**config.mk**
```make
export PLATFORM = ihp-sg13g2
export DESIGN_NAME = tictactoe_board
export DESIGN_NICKNAME = d
export VERILOG_FILES = /design/src/rtl/tictactoe_pkg.sv /design/src/rtl/ttt_lfsr4.sv /design/src/rtl/tictactoe_board.sv
export SDC_FILE = /design/constraint.sdc
export NUM_CORES = 1
export LEC_CHECK = 0
export BUFFER_PORTS_ARGS = -buffer_cell sg13g2_buf_2
export CORE_MARGIN = 18
export CORE_UTILIZATION = 55
export CTS_CLUSTER_SIZE = 7
export DETAILED_ROUTE_END_ITERATION = 6
export PLACE_DENSITY = 0.76
export SKIP_CTS_REPAIR_TIMING = 1
export SYNTH_ARGS = -nofsm -noshare
export SYNTH_HDL_FRONTEND = slang
export SYNTH_HIERARCHICAL = 1
export SYNTH_SLANG_ARGS = --single-unit
```
**constraint.sdc**
```tcl
create_clock -name clk -period 1.61 [get_ports clk]
set_input_delay 0.322 -clock clk [delete_from_list [all_inputs] [get_ports clk]]
set_output_delay 0.322 -clock clk [all_outputs]
set_load 0.05 [all_outputs]
```
**src/rtl/tictactoe_pkg.sv**
```systemverilog
// Shared types, constants and helpers for the tic-tac-toe board engine.
package tictactoe_pkg;

  localparam int unsigned NUM_CELLS = 9;
  localparam int unsigned NUM_LINES = 8;
  localparam int unsigned CELL_W    = 2;
  localparam int unsigned BOARD_W   = NUM_CELLS * CELL_W;
  localparam int unsigned IDX_W     = 4;
  localparam int unsigned LFSR_W    = 4;

  typedef enum logic [1:0] {
    EMPTY  = 2'b00,
    MARK_X = 2'b01,
    MARK_O = 2'b10
  } cell_t;

  typedef enum logic [1:0] {
    IDLE,
    PLACE,
    RAND_SCAN,
    CHECK
  } board_state_t;

  // Cell indices of every winning line: rows, columns, main diagonal, anti-diagonal.
  localparam logic [IDX_W-1:0] LINES [NUM_LINES][3] = '{
    '{4'd0, 4'd1, 4'd2},
    '{4'd3, 4'd4, 4'd5},
    '{4'd6, 4'd7, 4'd8},
    '{4'd0, 4'd3, 4'd6},
    '{4'd1, 4'd4, 4'd7},
    '{4'd2, 4'd5, 4'd8},
    '{4'd0, 4'd4, 4'd8},
    '{4'd2, 4'd4, 4'd6}
  };

  // Mark code owned by a player (0 = X, 1 = O).
  function automatic cell_t mark_of(input logic player);
    return player ? MARK_O : MARK_X;
  endfunction

  // Read one cell; out-of-range indices read as EMPTY.
  function automatic cell_t cell_at(input logic [BOARD_W-1:0] b,
                                    input logic [IDX_W-1:0]   idx);
    cell_t c;
    c = EMPTY;
    for (int unsigned k = 0; k < NUM_CELLS; k++) begin
      if (idx == IDX_W'(k)) c = cell_t'(b[k*CELL_W +: CELL_W]);
    end
    return c;
  endfunction

  // Return the board with one cell overwritten.
  function automatic logic [BOARD_W-1:0] set_cell(input logic [BOARD_W-1:0] b,
                                                  input logic [IDX_W-1:0]   idx,
                                                  input cell_t              c);
    logic [BOARD_W-1:0] r;
    r = b;
    for (int unsigned k = 0; k < NUM_CELLS; k++) begin
      if (idx == IDX_W'(k)) r[k*CELL_W +: CELL_W] = c;
    end
    return r;
  endfunction

  // True when no cell is empty.
  function automatic logic board_full(input logic [BOARD_W-1:0] b);
    logic f;
    f = 1'b1;
    for (int unsigned k = 0; k < NUM_CELLS; k++) begin
      if (b[k*CELL_W +: CELL_W] == EMPTY) f = 1'b0;
    end
    return f;
  endfunction

  // Next probe index with 8 -> 0 wrap.
  function automatic logic [IDX_W-1:0] next_idx(input logic [IDX_W-1:0] idx);
    return (idx == IDX_W'(NUM_CELLS - 1)) ? '0 : idx + IDX_W'(1);
  endfunction

endpackage

```
**src/rtl/ttt_lfsr4.sv**
```systemverilog
// Free-running 4-bit maximal-length LFSR (x^4 + x^3 + 1) for random moves.
module ttt_lfsr4
  import tictactoe_pkg::*;
#(
  parameter logic [3:0] SEED = 4'b0001
) (
  input  logic              clk,
  input  logic              rst,
  output logic [LFSR_W-1:0] lfsr_o
);

  // A zero seed would lock the register; substitute a legal one.
  localparam logic [LFSR_W-1:0] SAFE_SEED = (SEED == '0) ? LFSR_W'(1) : SEED;

  logic [LFSR_W-1:0] lfsr_q;
  logic [LFSR_W-1:0] lfsr_d;

  // Fibonacci shift with feedback from taps 4 and 3.
  always_comb begin
    lfsr_d = {lfsr_q[2:0], lfsr_q[3] ^ lfsr_q[2]};
  end

  // Advance every cycle; reload the seed on reset.
  always_ff @(posedge clk or posedge rst) begin
    if (rst) lfsr_q <= SAFE_SEED;
    else     lfsr_q <= lfsr_d;
  end

  assign lfsr_o = lfsr_q;

endmodule

```
**src/rtl/tictactoe_board.sv**
```systemverilog
// Tic-tac-toe board state and rule engine: placement, random move, win/tie check.
module tictactoe_board
  import tictactoe_pkg::*;
#(
  parameter logic [3:0] LFSR_SEED = 4'b0001
) (
  input  logic               clk,
  input  logic               rst,
  input  logic               clear,
  input  logic               validate_play,
  input  logic               play_random,
  input  logic               check_win,
  input  logic               player,
  input  logic [IDX_W-1:0]   position,
  output logic               busy,
  output logic               play_done,
  output logic               valid,
  output logic               win_done,
  output logic               win,
  output logic               tie,
  output logic [BOARD_W-1:0] board
);

  board_state_t       state_q;
  logic [BOARD_W-1:0] board_q;
  logic               busy_q;
  logic               play_done_q;
  logic               valid_q;
  logic               win_done_q;
  logic               win_q;
  logic               tie_q;
  logic               player_q;
  logic [IDX_W-1:0]   idx_q;
  logic [IDX_W-1:0]   cnt_q;
  logic [IDX_W-1:0]   line_q;

  logic [LFSR_W-1:0]  lfsr;
  logic [IDX_W-1:0]   start_idx_c;
  cell_t              mark_c;
  cell_t              probe_cell_c;
  logic               place_ok_c;
  logic               line_hit_c;

  ttt_lfsr4 #(
    .SEED (LFSR_SEED)
  ) u_lfsr (
    .clk    (clk),
    .rst    (rst),
    .lfsr_o (lfsr)
  );

  // Derived combinational helpers for the current cell / line under test.
  always_comb begin
    start_idx_c  = (lfsr < LFSR_W'(NUM_CELLS)) ? IDX_W'(lfsr)
                                               : IDX_W'(lfsr - LFSR_W'(NUM_CELLS));
    mark_c       = mark_of(player_q);
    probe_cell_c = cell_at(board_q, idx_q);
    place_ok_c   = (idx_q < IDX_W'(NUM_CELLS)) && (probe_cell_c == EMPTY);
    line_hit_c   = (cell_at(board_q, LINES[line_q[2:0]][0]) == mark_c) &&
                   (cell_at(board_q, LINES[line_q[2:0]][1]) == mark_c) &&
                   (cell_at(board_q, LINES[line_q[2:0]][2]) == mark_c);
  end

  // Command FSM with registered status outputs; clear overrides every state.
  always_ff @(posedge clk or posedge rst) begin
    if (rst) begin
      state_q     <= IDLE;
      board_q     <= '0;
      busy_q      <= 1'b0;
      play_done_q <= 1'b0;
      valid_q     <= 1'b0;
      win_done_q  <= 1'b0;
      win_q       <= 1'b0;
      tie_q       <= 1'b0;
      player_q    <= 1'b0;
      idx_q       <= '0;
      cnt_q       <= '0;
      line_q      <= '0;
    end else begin
      play_done_q <= 1'b0;
      win_done_q  <= 1'b0;
      if (clear) begin
        state_q <= IDLE;
        busy_q  <= 1'b0;
        board_q <= '0;
        valid_q <= 1'b0;
        win_q   <= 1'b0;
        tie_q   <= 1'b0;
      end else begin
        case (state_q)
          IDLE: begin
            if (validate_play) begin
              idx_q    <= position;
              player_q <= player;
              state_q  <= PLACE;
              busy_q   <= 1'b1;
            end else if (play_random) begin
              idx_q    <= start_idx_c;
              cnt_q    <= '0;
              player_q <= player;
              state_q  <= RAND_SCAN;
              busy_q   <= 1'b1;
            end else if (check_win) begin
              win_q    <= 1'b0;
              tie_q    <= 1'b0;
              line_q   <= '0;
              player_q <= player;
              state_q  <= CHECK;
              busy_q   <= 1'b1;
            end
          end

          PLACE: begin
            if (place_ok_c) board_q <= set_cell(board_q, idx_q, mark_c);
            valid_q     <= place_ok_c;
            play_done_q <= 1'b1;
            state_q     <= IDLE;
            busy_q      <= 1'b0;
          end

          RAND_SCAN: begin
            if (probe_cell_c == EMPTY) begin
              board_q     <= set_cell(board_q, idx_q, mark_c);
              valid_q     <= 1'b1;
              play_done_q <= 1'b1;
              state_q     <= IDLE;
              busy_q      <= 1'b0;
            end else if (cnt_q == IDX_W'(NUM_CELLS - 1)) begin
              valid_q     <= 1'b0;
              play_done_q <= 1'b1;
              state_q     <= IDLE;
              busy_q      <= 1'b0;
            end else begin
              idx_q <= next_idx(idx_q);
              cnt_q <= cnt_q + IDX_W'(1);
            end
          end

          CHECK: begin
            if (line_q == IDX_W'(NUM_LINES)) begin
              tie_q      <= !win_q && board_full(board_q);
              win_done_q <= 1'b1;
              state_q    <= IDLE;
              busy_q     <= 1'b0;
            end else begin
              if (line_hit_c) win_q <= 1'b1;
              line_q <= line_q + IDX_W'(1);
            end
          end

          default: begin
            state_q <= IDLE;
            busy_q  <= 1'b0;
          end
        endcase
      end
    end
  end

  assign busy      = busy_q;
  assign play_done = play_done_q;
  assign valid     = valid_q;
  assign win_done  = win_done_q;
  assign win       = win_q;
  assign tie       = tie_q;
  assign board     = board_q;

endmodule

```
**ihp-sg13g2_excerpts/config.mk**
```make
# From ihp-sg13g2/config.mk (excerpt)
# A value set with ?= is a default, which the design's own settings replace.
export DONT_USE_CELLS += \
sg13g2_lgcp_1 \
sg13g2_sighold \
sg13g2_slgcp_1 \
sg13g2_dfrbp_2
export MIN_ROUTING_LAYER    ?= Metal2
export MAX_ROUTING_LAYER    ?= Metal5
```
**ihp-sg13g2_excerpts/tech.lef**
```lef
# From ihp-sg13g2/lef/sg13g2_tech.lef (excerpt)
LAYER Metal1
  TYPE ROUTING ;
  DIRECTION HORIZONTAL ;
  PITCH 0.42 ;
  WIDTH 0.16 ;
END Metal1
LAYER Metal2
  TYPE ROUTING ;
  DIRECTION VERTICAL ;
  PITCH 0.48 ;
  WIDTH 0.20 ;
END Metal2
LAYER Metal3
  TYPE ROUTING ;
  DIRECTION HORIZONTAL ;
  PITCH 0.42 ;
  WIDTH 0.20 ;
END Metal3
LAYER Metal4
  TYPE ROUTING ;
  DIRECTION VERTICAL ;
  PITCH 0.48 ;
  WIDTH 0.20 ;
END Metal4
LAYER Metal5
  TYPE ROUTING ;
  DIRECTION HORIZONTAL ;
  PITCH 0.42 ;
  WIDTH 0.20 ;
END Metal5
# From ihp-sg13g2/lef/sg13g2_stdcell.lef (excerpt)
SITE CoreSite
  CLASS CORE ;
  SIZE 0.48 BY 3.78 ;
END CoreSite
```
**ihp-sg13g2_excerpts/setRC.tcl**
```tcl
# From ihp-sg13g2/setRC.tcl (excerpt)
# kohm/um and pF/um, for estimates until the routed wires are extracted.
set_layer_rc -layer Metal2 -resistance 2.53519E-03 -capacitance 1.69121E-04
set_layer_rc -layer Metal3 -resistance 1.54329E-03 -capacitance 1.82832E-04
set_layer_rc -layer Metal4 -resistance 6.31424E-04 -capacitance 1.66454E-04
set_layer_rc -layer Metal5 -resistance 6.84051E-04 -capacitance 8.57431E-05
set_wire_rc -signal -resistance 2.07259E-03 -capacitance 1.73072E-04
set_wire_rc -clock -resistance 2.48603E-03 -capacitance 1.44812E-04
```
**ihp-sg13g2_excerpts/cells.lib**
```liberty
/* An excerpt, not the whole library; the values are those that the flow read. It holds, for a
   selection of cell families, the type with the most instances after synthesis of the first run. It
   also covers part of the worst setup path after layout of the first run. Delay tables are given
   for some arcs of that path, cut to the rows and columns near its slews and loads. Of an arc's
   conditions, only those that set its delay on the path are kept. Further tables are examples, with
   their first few index points only. Other cells, attributes and tables are omitted. */
/* ihp-sg13g2/lib/sg13g2_stdcell_typ_1p20V_25C.lib */
library (sg13g2_stdcell_typ_1p20V_25C) {
  delay_model : table_lookup;
  capacitive_load_unit (1,pf);
  leakage_power_unit : "1pW";
  time_unit : "1ns";
  voltage_unit : "1V";
  input_threshold_pct_fall : 50;
  input_threshold_pct_rise : 50;
  nom_temperature : 25;
  nom_voltage : 1.2;
  output_threshold_pct_fall : 50;
  output_threshold_pct_rise : 50;
  slew_lower_threshold_pct_fall : 20;
  slew_lower_threshold_pct_rise : 20;
  slew_upper_threshold_pct_fall : 80;
  slew_upper_threshold_pct_rise : 80;
  operating_conditions (sg13g2_stdcell_typ_1p20V_25C) {
    process : 1;
    temperature : 25;
    voltage : 1.2;
  }
  power_lut_template (POWER_7x7ds1) {
    variable_1 : input_transition_time;
    variable_2 : total_output_net_capacitance;
  }
  lu_table_template (TIMING_DELAY_7x7ds1) {
    variable_1 : input_net_transition;
    variable_2 : total_output_net_capacitance;
  }
  power_lut_template (passive_POWER_7x1ds1) {
    variable_1 : input_transition_time;
  }
  cell (sg13g2_buf_1) {
    area : 7.2576;
    pin (X) {
      direction : "output";
      function : "A";
      timing () {
        related_pin : "A";
        timing_sense : positive_unate;
        timing_type : combinational;
        cell_rise (TIMING_DELAY_7x7ds1) {
          index_1 ("0.0186, 0.0966, 0.174");
          index_2 ("0.001, 0.0234, 0.039, 0.0648");
          values ( \
            "0.0497009, 0.115315, 0.158891, 0.230819", \
            "0.0829743, 0.149228, 0.192875, 0.26469", \
            "0.103788, 0.170779, 0.214343, 0.286279" \
          );
        }
      }
    }
    pin (A) {
      direction : "input";
      capacitance : 0.00226339;
      rise_capacitance : 0.00229273;
      fall_capacitance : 0.00223405;
    }
  }
  cell (sg13g2_dfrbpq_1) {
    area : 48.9888;
    cell_leakage_power : 510.516;
    pin (Q) {
      direction : "output";
      function : "IQ";
      timing () {
        related_pin : "CLK";
        timing_sense : non_unate;
        timing_type : rising_edge;
        cell_rise (TIMING_DELAY_7x7ds1) {
          index_1 ("0.0186, 0.0966");
          index_2 ("0.0234, 0.039, 0.0648");
          values ( \
            "0.221556, 0.264872, 0.336742", \
            "0.259702, 0.303134, 0.374646" \
          );
        }
      }
    }
    pin (CLK) {
      direction : "input";
      capacitance : 0.00276968;
      rise_capacitance : 0.00296935;
      fall_capacitance : 0.00253673;
      internal_power () {
        rise_power (passive_POWER_7x1ds1) {
          index_1 ("0.0186, 0.0966");
          values ( \
            "0.0110468, 0.0106605" \
          );
        }
      }
    }
    pin (D) {
      direction : "input";
      capacitance : 0.00141962;
      rise_capacitance : 0.00140953;
      fall_capacitance : 0.00142972;
    }
    pin (RESET_B) {
      direction : "input";
      capacitance : 0.00508666;
      rise_capacitance : 0.00509659;
      fall_capacitance : 0.00507838;
    }
    ff (IQ,IQN) {
      clear : "RESET_B'";
      clocked_on : "CLK";
      next_state : "D";
    }
  }
  cell (sg13g2_nor2_1) {
    area : 7.2576;
    cell_leakage_power : 82.9235;
    pin (Y) {
      direction : "output";
      function : "!(A+B)";
    }
    pin (A) {
      direction : "input";
      capacitance : 0.00304068;
      rise_capacitance : 0.00301218;
      fall_capacitance : 0.00306918;
    }
    pin (B) {
      direction : "input";
      capacitance : 0.00291906;
      rise_capacitance : 0.00299277;
      fall_capacitance : 0.00284534;
    }
  }
  cell (sg13g2_nor2b_1) {
    area : 9.072;
    pin (Y) {
      direction : "output";
      function : "!(A+!B_N)";
      timing () {
        related_pin : "B_N";
        timing_sense : positive_unate;
        timing_type : combinational;
        cell_rise (TIMING_DELAY_7x7ds1) {
          index_1 ("0.0186, 0.0966");
          index_2 ("0.001, 0.0234, 0.039");
          values ( \
            "0.0718906, 0.203199, 0.292994", \
            "0.105429, 0.236985, 0.327056" \
          );
        }
      }
    }
    pin (A) {
      direction : "input";
      capacitance : 0.00292348;
      rise_capacitance : 0.00299738;
      fall_capacitance : 0.00284958;
    }
    pin (B_N) {
      direction : "input";
      capacitance : 0.00226593;
      rise_capacitance : 0.00229613;
      fall_capacitance : 0.00223574;
    }
  }
  cell (sg13g2_o21ai_1) {
    area : 9.072;
    cell_leakage_power : 126.64;
    pin (Y) {
      direction : "output";
      function : "!((A1+A2)*B1)";
      timing () {
        related_pin : "B1";
        timing_sense : negative_unate;
        timing_type : combinational;
        when : "(!A1 * A2)";
        cell_rise (TIMING_DELAY_7x7ds1) {
          index_1 ("0.0186, 0.0966");
          index_2 ("0.001, 0.0234");
          values ( \
            "0.0262113, 0.103863", \
            "0.049992, 0.147256" \
          );
        }
      }
      internal_power () {
        related_pin : "B1";
        rise_power (POWER_7x7ds1) {
          index_1 ("0.0186, 0.0966, 0.174");
          index_2 ("0.001, 0.0234");
          values ( \
            "0.00172614, 0.00224959", \
            "0.00156982, 0.00200902", \
            "0.00172095, 0.00186158" \
          );
        }
      }
    }
    pin (A1) {
      direction : "input";
      capacitance : 0.00337155;
      rise_capacitance : 0.00346418;
      fall_capacitance : 0.00327892;
    }
    pin (A2) {
      direction : "input";
      capacitance : 0.0033406;
      rise_capacitance : 0.00352754;
      fall_capacitance : 0.00315366;
    }
    pin (B1) {
      direction : "input";
      capacitance : 0.00320963;
      rise_capacitance : 0.00329962;
      fall_capacitance : 0.00311964;
    }
  }
  cell (sg13g2_or3_1) {
    area : 12.7008;
    pin (X) {
      direction : "output";
      function : "(A+B+C)";
      timing () {
        related_pin : "A";
        timing_sense : positive_unate;
        timing_type : combinational;
        cell_fall (TIMING_DELAY_7x7ds1) {
          index_1 ("0.0186, 0.0966");
          index_2 ("0.001, 0.0234");
          values ( \
            "0.132965, 0.207909", \
            "0.159973, 0.235072" \
          );
        }
      }
    }
    pin (A) {
      direction : "input";
      capacitance : 0.00259423;
      rise_capacitance : 0.00260481;
      fall_capacitance : 0.00258366;
    }
    pin (B) {
      direction : "input";
      capacitance : 0.00252763;
      rise_capacitance : 0.00256438;
      fall_capacitance : 0.00249088;
    }
    pin (C) {
      direction : "input";
      capacitance : 0.00240308;
      rise_capacitance : 0.00249939;
      fall_capacitance : 0.00230678;
    }
  }
}
```
* Cells and area after synthesis of the first run, for the excerpt's cell types
** Cells by type
- dfrbpq_1 :: count 43, area of all instances 2106.5 sq um
- nor2_1 :: count 34, area of all instances 246.8 sq um
- o21ai_1 :: count 32, area of all instances 290.3 sq um
- nor2b_1 :: count 14, area of all instances 127.0 sq um
- buf_1 :: count 14, area of all instances 101.6 sq um
- or3_1 :: count 3, area of all instances 38.1 sq um
- other types (29) :: count 209, area of all instances 2179.0 sq um
- all cells :: count 349, area of all instances 5089.3 sq um

* Cell delays on the worst setup path of the routed design of the first run
Loads are pin plus wire capacitance. Wire resistance can move a delay away from a plain table lookup.
** Start of the path
- Path type :: register to register
- Clock arrival at the launching flip-flop :: 0.2258 ns
** Arc by arc
- dfrbpq_1 :: timing arc CLK to Q, edge in and out rise to rise, wire delay to the input 0.0000 ns, input slew 0.0419 ns, fanout 7, load 0.0238 pF, cell delay 0.2338 ns
- buf_1 :: timing arc A to X, edge in and out rise to rise, wire delay to the input 0.0002 ns, input slew 0.1025 ns, fanout 4, load 0.0182 pF, cell delay 0.1355 ns
- nor2b_1 :: timing arc B_N to Y, edge in and out rise to rise, wire delay to the input 0.0000 ns, input slew 0.0828 ns, fanout 1, load 0.0038 pF, cell delay 0.1162 ns
- nor4_1 :: timing arc B to Y, edge in and out rise to fall, wire delay to the input 0.0000 ns, input slew 0.0622 ns, fanout 1, load 0.0040 pF, cell delay 0.0566 ns
- or3_1 :: timing arc A to X, edge in and out fall to fall, wire delay to the input 0.0000 ns, input slew 0.0534 ns, fanout 4, load 0.0214 pF, cell delay 0.2129 ns
- nor3_2 :: timing arc B to Y, edge in and out fall to rise, wire delay to the input 0.0004 ns, input slew 0.0926 ns, fanout 3, load 0.0135 pF, cell delay 0.1449 ns
- buf_4 :: timing arc A to X, edge in and out rise to rise, wire delay to the input 0.0001 ns, input slew 0.1242 ns, fanout 8, load 0.0383 pF, cell delay 0.1540 ns
- buf_1 :: timing arc A to X, edge in and out rise to rise, wire delay to the input 0.0010 ns, input slew 0.0562 ns, fanout 5, load 0.0234 pF, cell delay 0.1317 ns
- o21ai_1 :: timing arc A1 to Y, edge in and out rise to fall, wire delay to the input 0.0002 ns, input slew 0.1019 ns, fanout 1, load 0.0036 pF, cell delay 0.0866 ns
- o21ai_1 :: timing arc B1 to Y, edge in and out fall to rise, wire delay to the input 0.0000 ns, input slew 0.0489 ns, fanout 1, load 0.0036 pF, cell delay 0.0452 ns
** At the end point
- Arrival :: 1.5454 ns
- Required time :: 1.7088 ns
- Path slack :: 0.1635 ns

==> impl_summary.md, run 1 <==
Global routing
The first-pass GRT wire length is ~16 mm. Global routing finished with a remaining overflow of 0. The number of global-route vias before repair is 2632.

The global-route usage over all layers is 8.24%. The maximum number of pins on one net before global-route repair is 9. The number of antenna violations at the first check in global routing is 0.

Route
After detailed routing, the average wire length per cell comes to roughly 25 um. For this run, the detailed router's first-pass iteration total came to 4. The count of unresolved DRC violations after routing is 0. The via count of the routed design is around 2700. The overall routed net length is ~10 mm.

The count of nets left with antenna violations once routing finished came out at 0. For this block, the initial DRC count from the detailed router was between 200 and 300. After detailed routing, the number of vias per cell comes to around 6.6.

Timing
Dividing the final minimum period by the clock period gives between 80 and 90%. The final count of pins violating max slew is 0. The count of final hold-check violations is 0.

Setup repair after global routing left no endpoint under its margin. The max-fanout violation count came to 0. For the pin with the worst max-slew slack, the measured transition is 374 ps. The fmax is 691 MHz.

The relative slew slack is a little under nine tenths. The total setup violations reported at the end of the flow is 0. The worst clock skew is around 5.7 ps. For the finished layout, the period the worst path requires is 1450 ps. Setup total negative slack on the finished layout was measured at 0 ps.

Across all setup checks in the final design, the least slack found is ~160 ps.

Finish
The filler cells instantiated in the layout total 500. The ratio of cells with drive above 1 in the final layout is between 10% and 20%. At the end of the flow, the number of nets in the layout was between 400 and 500. The count of antenna diodes in the layout is 0.

Relative to the synthesized area, the layout overhead comes to 9.77%.

Yosys
The sequential-to-total area share from yosys stat is 41.4%. The Yosys step of the flow raised 4 warnings. After synthesis, the largest family of logic cells by area is simple AND/OR/NAND/NOR gates.

Counting flops and latches in the post-synthesis netlist gives between 40 and 50. The number of distinct library cell variants in the gate-level netlist after synthesis is 35. The synthesized net count is between 300 and 400. The fraction of the mapped netlist area in compound gates is 13.8%. The synthesized netlist devotes between 30% and 40% of its cell area to simple gates. The mapped netlist covers just over 0.005 mm2. Of the total synthesized cell area, the portion taken by XOR and XNOR cells is 0.856%. The post-synthesis area per instance is about 15 um2. Measured against the total synthesized area, the mux share comes to 3.96%. The post-synthesis instance total is about 350.

Clocking
Clock-pin slew was measured on the worst setup and hold paths at 40 ps. The clock net in this run drives a total of 43 sinks. The maximum level of the CTS H-tree is 3. The tree is rooted in a buf_4. The number of buffers between clock root and the deepest sink is 2.

At the later pin of the worst-skew pair, clock insertion delay measures around 230 ps. The number of buffers added by the clock tree synthesis step is 9. TritonCTS built the clock tree.

Worst setup path
The setup path with the least slack is of type flip-flop to flip-flop. STA classifies the critical path startpoint as a flip-flop. Of all nets on the critical path, the largest fanout is 8. The required time at the endpoint of the critical path is 1710 ps. Setup slack on the worst reg-to-reg path comes out at between 150 and 200 ps. The kind of capture point of the worst setup path is a flip-flop.

The data arrival time at the worst-slack endpoint is 1550 ps.

Floorplanning
During tapcell insertion the tool placed 0 well taps. The cell row count is 25. Once the floorplan was initialized, standard cells occupied about 56% of the core.

The floorplan step defined a die boundary enclosing around 0.017 mm2. The area of the core is between 0.009 and 0.01 mm2. Measured along the y axis, the die boundary spans ~130 um. The die is between 100 and 150 um wide. The number of placed I/O pins is 35.

Power and ir drop
The leakage power figure is between 200 and 250 nW. The worst-case IR drop observed on VDD is roughly 5 mV. Power spread over the standard cell area amounts to just under 500 mW/mm2.

Place
The HPWL after detailed placement is approximately 7.9 mm. The final weighted congestion of routability-driven global placement is around 0.53. The count of buffers added on input and output ports is 34. The worst setup slack after placement is 176 ps.

Worst hold path
The worst hold path belongs to the class flip-flop to flip-flop.

Run status
The run finished with clean final reports.

Run
Across the run, the number of max-cap violations was 0.
-- flip-flops by register name (all words and copies together), names as in the netlist --
signal	cells
play_done	1
board	18
win	1
u_lfsr/lfsr_o	4
cnt_q	4
win_done	1
idx_q	4
valid	1
tie	1
line_q	4
player_q	1
state_q	2
busy	1
-- Yosys cell counts (all sizes together) --
cell / instances / area (um2)
buf: 23 / 267
dfrbpq: 43 / 2110
nand4: 8 / 87.1
or2: 11 / 103
o21ai: 32 / 290
a221oi: 7 / 102
nor2: 34 / 247
a21o: 5 / 63.5
nor2b: 14 / 127
xor2: 1 / 14.5
nand2: 19 / 138
a21oi: 25 / 227
mux2: 9 / 163
mux4: 1 / 38.1
nand3b: 3 / 38.1
nor3: 24 / 232
nand2b: 26 / 247
or3: 4 / 52.6
dlygate4sd2: 1 / 14.5
a22oi: 2 / 21.7
xnor2: 2 / 29.0
nand3: 17 / 154
and3: 1 / 12.7
inv: 18 / 98.0
and2: 3 / 27.2
nor4: 15 / 174
or4: 1 / 14.5
-- logic make-up (layout without fill, tap and decap cells) --
| logic type | count (synthesis) | in the layout |
|---|---|---|
| multiplexers | 10 | 10 |
| XOR/XNOR | 3 | 3 |
| flip-flops | 43 | 43 |
| AO/OA/AOI/OAI | 71 | 71 |
| buffers and inverters | 42 | 106 |
| AND/OR/NAND/NOR | 180 | 180 |
-- power breakdown --
| group | switching (mW) | internal (mW) |
|---|---|---|
| clock network | 0.247 | 0.215 |
| registers | 0.0623 | 1.54 |
| logic | 0.387 | 0.242 |
-- area by class of cell --
cell class,instances,area [um2],area share (%)
Clock buffer,9,131,2.34
Multi-Input combinational cell,264,2600,46.6
Clock inverter,5,27.2,0.487
Inverter,18,98.0,1.75
Sequential cell,43,2110,37.7
Timing Repair Buffer,74,621,11.1
-- metal layers --
layer	global-route usage (%)	vias to the layer above	wire, um
Metal1	-	1379	-
Metal2	21.3	1260	5030
Metal3	12.5	89	4590
Metal4	0.326	2	547
Metal5	0	-	13
-- layout by cell type (no fill, tap or decap), types with 3 or more instances in the layout --
cell type  count
dfrbpq_1      43
inv_1         23
and2_1         3
nor4_1        14
nand4_1        8
nor2_1        34
nor3_1        22
nand3_1       17
o21ai_1       32
nand3b_1       3
buf_2         38
buf_4         11
a21o_1         5
a221oi_1       7
nand2_1       19
or2_1          9
mux2_1         9
or3_1          3
buf_1         34
a21oi_1       25
nor2b_1       14
nand2b_1      24
-- stage by stage --
stage               cell area (um2)  util, %  cells  total power, mW  hold WS (ps)
finish                         5590     61.9    413             2.69           254
global route                   5590     61.9    413             2.82           241
CTS                            5570     61.7    412             2.69           245
detailed placement             5410     59.9    398             2.24           240
global placement               5410     59.9    398             2.22           242
floorplan                      5090        -    349             2.12           191
-- critical path: stages, from the launching register on --
cell	delay (ps)
dfrbpq_1	230
buf_1	140
nor2b_1	120
nor4_1	60
or3_1	210
nor3_2	140
buf_4	150
buf_1	130
o21ai_1	90
o21ai_1	50
-- worst paths after layout --
path	from	endpoint	depth (start not counted)
setup / recovery	idx_q[2]	cnt_q[1]	9
hold / removal	u_lfsr/lfsr_o[0]	u_lfsr/lfsr_o[1]	1
setup reg to reg	idx_q[2]	cnt_q[1]	9
hold reg to reg	u_lfsr/lfsr_o[0]	u_lfsr/lfsr_o[1]	1
max in group asynchronous	rst	board[2]	4
min in group asynchronous	rst	u_lfsr/lfsr_o[0]	2
Note: power is estimated with default switching activity, not from simulation.
==> inputs of run 2 (changes only) <==
Settings changed: PLACE_DENSITY 0.76 to unset, PLACE_DENSITY_LB_ADDON set to 0.2, SLEW_MARGIN set to 20.
==> run 2 against run 1 <==
Net effect:
- critical path depth unchanged
- worst setup slack worse by 17 ps
- clock skew up 0.61 ps
- register-to-register slack worse by 20 ps
- highest routed layer is now Metal4
- largest cell class unchanged
- maximum frequency down 1.2%
- die area unchanged
- sequential power about the same
- core utilization down 0.10 points
==> impl_summary.md, run 2 (synthesized netlist as in run 1, its figures left out) <==
Run status
The flow ran to the end, and the final reports show no timing, DRC or antenna violations.

Floorplanning
The tap cell count is 0 (unchanged). The number of placed I/O pins is 35 (unchanged). The floorplan die width was 132 um (unchanged). The die outline height is 132 um (unchanged).

The die outline area came to 0.0175 mm2 (unchanged). The initial core utilization came to 56.4% (unchanged). The area of the core is 0.00903 mm2 (unchanged). The cell row count was 25 (unchanged).

Worst setup path
The required time at the endpoint of the critical path is 1710 ps (about the same). The peak per-stage delay on the critical path was 240 ps (about the same). The kind of capture point of the worst setup path is a flip-flop. The count of cells along the worst register-to-register path was 9 (unchanged).

The data arrival time at the worst-slack endpoint came to 1560 ps (about the same). The buffer and inverter count on the worst path was 3 (unchanged). The critical path goes through buf_1 -> nor2b_1 -> a221oi_1 -> nor3_2 -> nor3_2 -> buf_2 -> nand3_1 -> buf_4 -> o21ai_1. The number of logic stages on the critical path including buffering is 9 (unchanged).

The cell that appears most often on the critical path is nor3_2. The slowest library cell on the worst path is dfrbpq_1. Broken down by cell family, the worst path's largest delay share belongs to buffers and inverters. The maximum fanout along the worst path came to 6 (-2).

The critical path start-end classification is flip-flop to flip-flop. STA classifies the critical path startpoint as a flip-flop.

Run
The total of max-cap violations is 0 (unchanged).

Route
The number of search-and-repair iterations in the first detailed-routing pass is 4 (unchanged). The count of unresolved DRC violations after routing was 0 (unchanged). The overall routed net length is 10.5 mm (+2.9%). The per-cell via count in the routed design is 6.61 (about the same). The via count of the routed design is 2709 (-0.77%). The number of nets with antenna violations after detailed routing came to 0 (unchanged). The average wire per standard cell is 25.6 um (+3.7%). The violation count after the first detailed-route iteration is 236 (-8.9%).

Power and ir drop
The maximum vdd ir drop is 8.66 mV (+69%). The leakage power figure is 239 nW (+1.3%). The power density over the cells is 486 mW/mm2 (+0.80%).

Clocking
The number of buffers added by the clock tree synthesis step is 9 (unchanged). The clock tree from TritonCTS is built. The clock transition at the registers of the reported paths is 50 ps (about the same).

The clock tree root driver cell is buf_4. The number of buffers between clock root and the deepest sink is 2 (unchanged). The maximum level of the CTS H-tree came to 3 (unchanged). The number of sinks driven by the clock tree is 43 (unchanged). The later-pin clock latency in the skew report is 230 ps (about the same).

Timing
The minimum period implied by the final worst setup slack came to 1460 ps (+17.0 ps). The worst clock skew is 6.32 ps (+0.610 ps). The final count of pins violating max slew is 0 (unchanged).

The fmax is 683 MHz (-1.2%). The max-fanout violation count is 0 (unchanged). The final worst slack was 146 ps (-17.0 ps). The share of the cycle needed by the critical path after routing is 90.9% (+1.1 points).

The count of final hold-check violations is 0 (unchanged). The final total negative setup slack came to 0 ps (unchanged). The relative slew slack was 85.6% (+0.46 points). The total setup violations reported at the end of the flow was 0 (unchanged). The slew of the pin with the lowest slew margin is 362 ps (-11.6 ps).

Place
The final weighted congestion of routability-driven global placement is 0.468 (-11%). The worst setup slack after placement came to 141 ps (-35.5 ps). The number of placed instances, taps included is 395 (-0.75%). The HPWL after detailed placement was 8.12 mm (+3.1%). The port buffer count came to 34 (unchanged).

Worst hold path
The instance count along the most critical hold path is 3 (+2). In this run the worst hold path is classified as input pin to flip-flop.

Global routing
The global route total overflow is 0 (unchanged). The number of global-route vias before repair was 2666 (+1.3%). The maximum number of pins on one net before global-route repair was 9 (unchanged). The number of antenna violations at the first check in global routing is 0 (unchanged).

The global-route usage over all layers came to 8.50% (+0.26 points). The first-pass GRT wire length came to 16.9 mm (+3.2%).

Finish
The flip-flop count of the largest register after layout is 18 (unchanged). The ratio of cells with drive above 1 in the final layout is 14.1% (+0.34 points). Compared with the post-synthesis result, the final layout area differs by 9.59%. Leaving out fill and tap cells, the most frequent cell in the layout is dfrbpq_1. The area taken by flip-flops and latches is 0.00211 mm2 (unchanged).

In the layout the commonest cells are 43 x dfrbpq_1, 37 x buf_2, 34 x nor2_1, 32 x o21ai_1, 31 x buf_1. The final-stage net count is 418 (-0.71%). The count of antenna diodes in the layout came to 0 (unchanged).

The final cell count without fillers is 410 (-0.73%). The layout filler cell count came to 492 (-1.6%). The area used by multi-input combinational logic was 0.00261 mm2 (+0.28%).
## run 2: changes by cell type in the layout (fill, tap and decap cells not counted)
| cell | before | now |
|---|---|---|
| nor3_1 | 22 | 21 |
| nor3_2 | 2 | 3 |
| buf_1 | 34 | 31 |
| buf_4 | 11 | 12 |
| buf_2 | 38 | 37 |
## run 2: tightest hold or removal path, stage by stage
cell     delay (ps)
buf_2            60
nand2_1          30
o21ai_1          40
## run 2: where the power goes
group	internal, mW	switching [mW]
Combinational	0.241	0.393
Clock	0.215	0.254
Sequential	1.54	0.0669
## run 2: per-layer routing
layer / GRT usage, % / wire length [um] / vias up
Metal4: 0.190 / 403 / 0
Metal3: 13.3 / 4620 / 80
Metal1: - / - / 1373
Metal5: 0 / 0 / -
Metal2: 21.6 / 5460 / 1256
## run 2: layout make-up
| cell class | instances | area share (%) |
|---|---|---|
| Clock inverter | 5 | 0.488 |
| Multi-Input combinational cell | 264 | 46.8 |
| Timing Repair Buffer | 71 | 10.8 |
| Sequential cell | 43 | 37.8 |
| Inverter | 18 | 1.76 |
| Clock buffer | 9 | 2.34 |
## run 2: per-stage QoR
| stage | cell area [um2] | util [%] | power [mW] | hold WS, ps |
|---|---|---|---|---|
| final | 5580 | 61.8 | 2.71 | 249 |
| after global routing | 5580 | 61.8 | 2.83 | 224 |
| after CTS | 5560 | 61.5 | 2.71 | 240 |
| after detailed placement | 5400 | 59.8 | 2.24 | 249 |
| after global placement | 5400 | 59.8 | 2.24 | 241 |
| after floorplan | 5090 | - | 2.12 | 191 |
## run 2: path summary, 6_finish.rpt
kind                                   from          endpoint  slack (ps)
max                                idx_q[0]          board[3]         150
min                                  player          player_q         250
max reg2reg                        idx_q[0]          board[3]         150
min reg2reg                u_lfsr/lfsr_o[0]  u_lfsr/lfsr_o[1]         260
max in group asynchronous               rst          board[0]         760
min in group asynchronous               rst  u_lfsr/lfsr_o[3]         370
==> inputs of run 3 (changes only) <==
Settings changed: RECOVER_POWER set to 100, SLEW_MARGIN 20 to unset.
==> run 3 against run 2 <==
Net effect:
- clock skew is essentially flat
- worst setup slack improved by 9.9 ps
- combinational power fell by 2%
- clock-buffer cell count is the same
- first-iteration DRC count is 7.2% higher
- critical path type unchanged
- largest cell class unchanged
- largest power group unchanged
==> impl_summary.md, run 3 (synthesized netlist as in run 1, its figures left out) <==
Clocking
The clock transition at the registers of the reported paths was 50 ps (about the same). The later-pin clock latency in the skew report came to 230 ps (about the same). CTS placed an instance of buf_4 at the clock tree root.

The number of buffers added by the clock tree synthesis step is 9 (unchanged). The clock tree from TritonCTS is built. The number of sinks driven by the clock tree is 43 (unchanged).

The number of buffers between clock root and the deepest sink came to 2 (unchanged). The maximum level of the CTS H-tree is 3 (unchanged).

Timing
The final count of pins violating max slew came to 0 (unchanged). The minimum period implied by the final worst setup slack is 1450 ps (-9.90 ps). The relative slew slack is 85.5% (-0.10 points). The fmax was 688 MHz (+0.68%). The count of final hold-check violations is 0 (unchanged). The slew of the pin with the lowest slew margin is 365 ps (+2.55 ps).

The final total negative setup slack is 0 ps (unchanged). Setup repair after global routing left no endpoint under its margin. The share of the cycle needed by the critical path after routing is 90.3% (-0.61 points). The total setup violations reported at the end of the flow came to 0 (unchanged). The max-fanout violation count is 0 (unchanged). The worst clock skew came to 6.55 ps (+0.231 ps).

Floorplanning
The die outline area is 0.0175 mm2 (unchanged). The cell row count was 25 (unchanged). The number of placed I/O pins is 35 (unchanged). The initial core utilization is 56.4% (unchanged).

The tap cell count is 0 (unchanged). The die outline height was 132 um (unchanged). The floorplan die width was 132 um (unchanged). The area of the core was 0.00903 mm2 (unchanged).

Finish
The flip-flop count of the largest register after layout is 18 (unchanged). In the layout the commonest cells are 58 x buf_1, 43 x dfrbpq_1, 34 x nor2_1, 32 x o21ai_1, 25 x a21oi_1. The count of antenna diodes in the layout is 0 (unchanged).

The layout filler cell count was 506 (+2.8%). The final-stage net count came to 418 (unchanged). The commonest non-fill, non-tap cell in the layout is buf_1.

The ratio of cells with drive above 1 in the final layout is 7.32% (-6.8 points). The utilization after layout came to 61.1% (-0.72 points). The final cell count without fillers came to 410 (unchanged). The area overhead of the layout relative to synthesis is 8.31%.

Worst setup path
The maximum fanout along the worst path is 6 (unchanged). The data arrival time at the worst-slack endpoint is 1550 ps (about the same). STA classifies the critical path endpoint as a flip-flop.

The capture instance of the worst register-to-register path is board[3]. The count of cells along the worst register-to-register path was 9 (unchanged). The launch point of the worst reg-to-reg path is idx_q[0]. The worst setup path is of the flip-flop to flip-flop kind. The launch point of the worst path is idx_q[0]. The reg-to-reg setup timing slack was 160 ps (about the same).

The startpoint class of the critical path is a flip-flop. The required time at the endpoint of the critical path came to 1710 ps (about the same).

Power and ir drop
The switching power total is 713 uW (about the same). The switching part of the total is 26.4% (+0.086 points). The proportion of power drawn by combinational gates is 23.1% (-0.3 points).

The power density over the cells is 490 mW/mm2 (+0.82%). The fraction of power consumed by sequential logic came to 59.5% (+0.2 points). The leakage power figure came to 239 nW (about the same).

The total power after layout is 2.70 mW (-0.36%). The internal power is 1.99 mW (-0.47%). The maximum vdd ir drop was 6.47 mV (-25%). The clock group share of total power is 17.4% (about the same).

Global routing
The global route total overflow was 0 (unchanged). The first-pass GRT wire length is 16.9 mm (unchanged). The global-route Metal2 utilization is 21.6% (unchanged).

The number of antenna violations at the first check in global routing is 0 (unchanged). The global-route usage over all layers is 8.50% (unchanged). The number of global-route vias before repair is 2666 (unchanged). The global-route track usage on Metal4 was 0.190% (unchanged). The maximum number of pins on one net before global-route repair is 9 (unchanged). The routing usage on Metal3 is 13.3% (unchanged). The routing layer with the top usage in global route is Metal2.

Route
The via count of the routed design was 2732 (+0.85%). The average wire per standard cell was 25.5 um (-0.21%). The overall routed net length is 10.5 mm (-0.21%). The count of unresolved DRC violations after routing is 0 (unchanged). The per-cell via count in the routed design is 6.66 (+0.85%). The number of nets with antenna violations after detailed routing is 0 (unchanged). The violation count after the first detailed-route iteration is 253 (+7.2%). The number of search-and-repair iterations in the first detailed-routing pass is 4 (unchanged).

Worst hold path
In this run the most critical hold path is launched from player. The worst-case hold path end point is player_q. The worst hold path belongs to the class input pin to flip-flop. The instance count along the most critical hold path is 3 (unchanged).

Place
The HPWL after detailed placement is 8.12 mm (unchanged). The port buffer count is 34 (unchanged). The final weighted congestion of routability-driven global placement is 0.468 (unchanged).

The number of placed instances, taps included is 395 (unchanged).

Run status
The flow ran to the end, and the final reports show no timing, DRC or antenna violations.

Run
The total of max-cap violations came to 0 (unchanged).
## run 3: final cells by class
type,instances,area [um2],area share (%)
clock buffer,9,131,2.37
sequential,43,2110,38.2
inverter,18,98.0,1.78
clock inverter,5,27.2,0.494
multi-input combinational,264,2600,47.2
timing repair buffer,71,550,9.97
## run 3: critical path, stage by stage, from the launching register on
cell and delay, ps:
dfrbpq_1 240, buf_1 160, nor2b_1 70, a221oi_1 190
nor3_2 100, nor3_2 140, buf_2 140, nand3_1 90
buf_4 110, o21ai_1 80
## run 3: power groups by stage
stage	sequential, mW	clock (mW)	combinational, mW
floorplan	1.64	0	0.482
global placement	1.63	0	0.616
detailed placement	1.63	0	0.617
CTS	1.61	0.480	0.621
global route	1.62	0.522	0.684
finish	1.61	0.470	0.624
## run 3: stage by stage
step	worst slack (ps)	hold slack, ps	instance area (um2)
2_1_floorplan	266	191	5090
3_3_place_gp	147	241	5400
3_5_place_dp	141	249	5400
4_1_cts	114	240	5560
5_1_grt	5.46	224	5510
6_report	156	249	5510
## run 3: how the worst max path moves through the flow
stage               slack [ps]         to  cells past startpoint
floorplan                  270  board[11]                      6
global placement           150   board[3]                      5
detailed placement         140   board[3]                      8
CTS                        110   board[3]                      8
global route                 5  board[11]                      9
finish                     160   board[3]                      9
## run 3: layer usage
| layer | vias to the layer above | routed length [um] | part of all wire [%] |
|---|---|---|---|
| Metal5 | - | 0 | 0 |
| Metal4 | 0 | 551 | 5.3 |
| Metal3 | 89 | 4620 | 44 |
| Metal2 | 1267 | 5290 | 51 |
| Metal1 | 1376 | - | - |
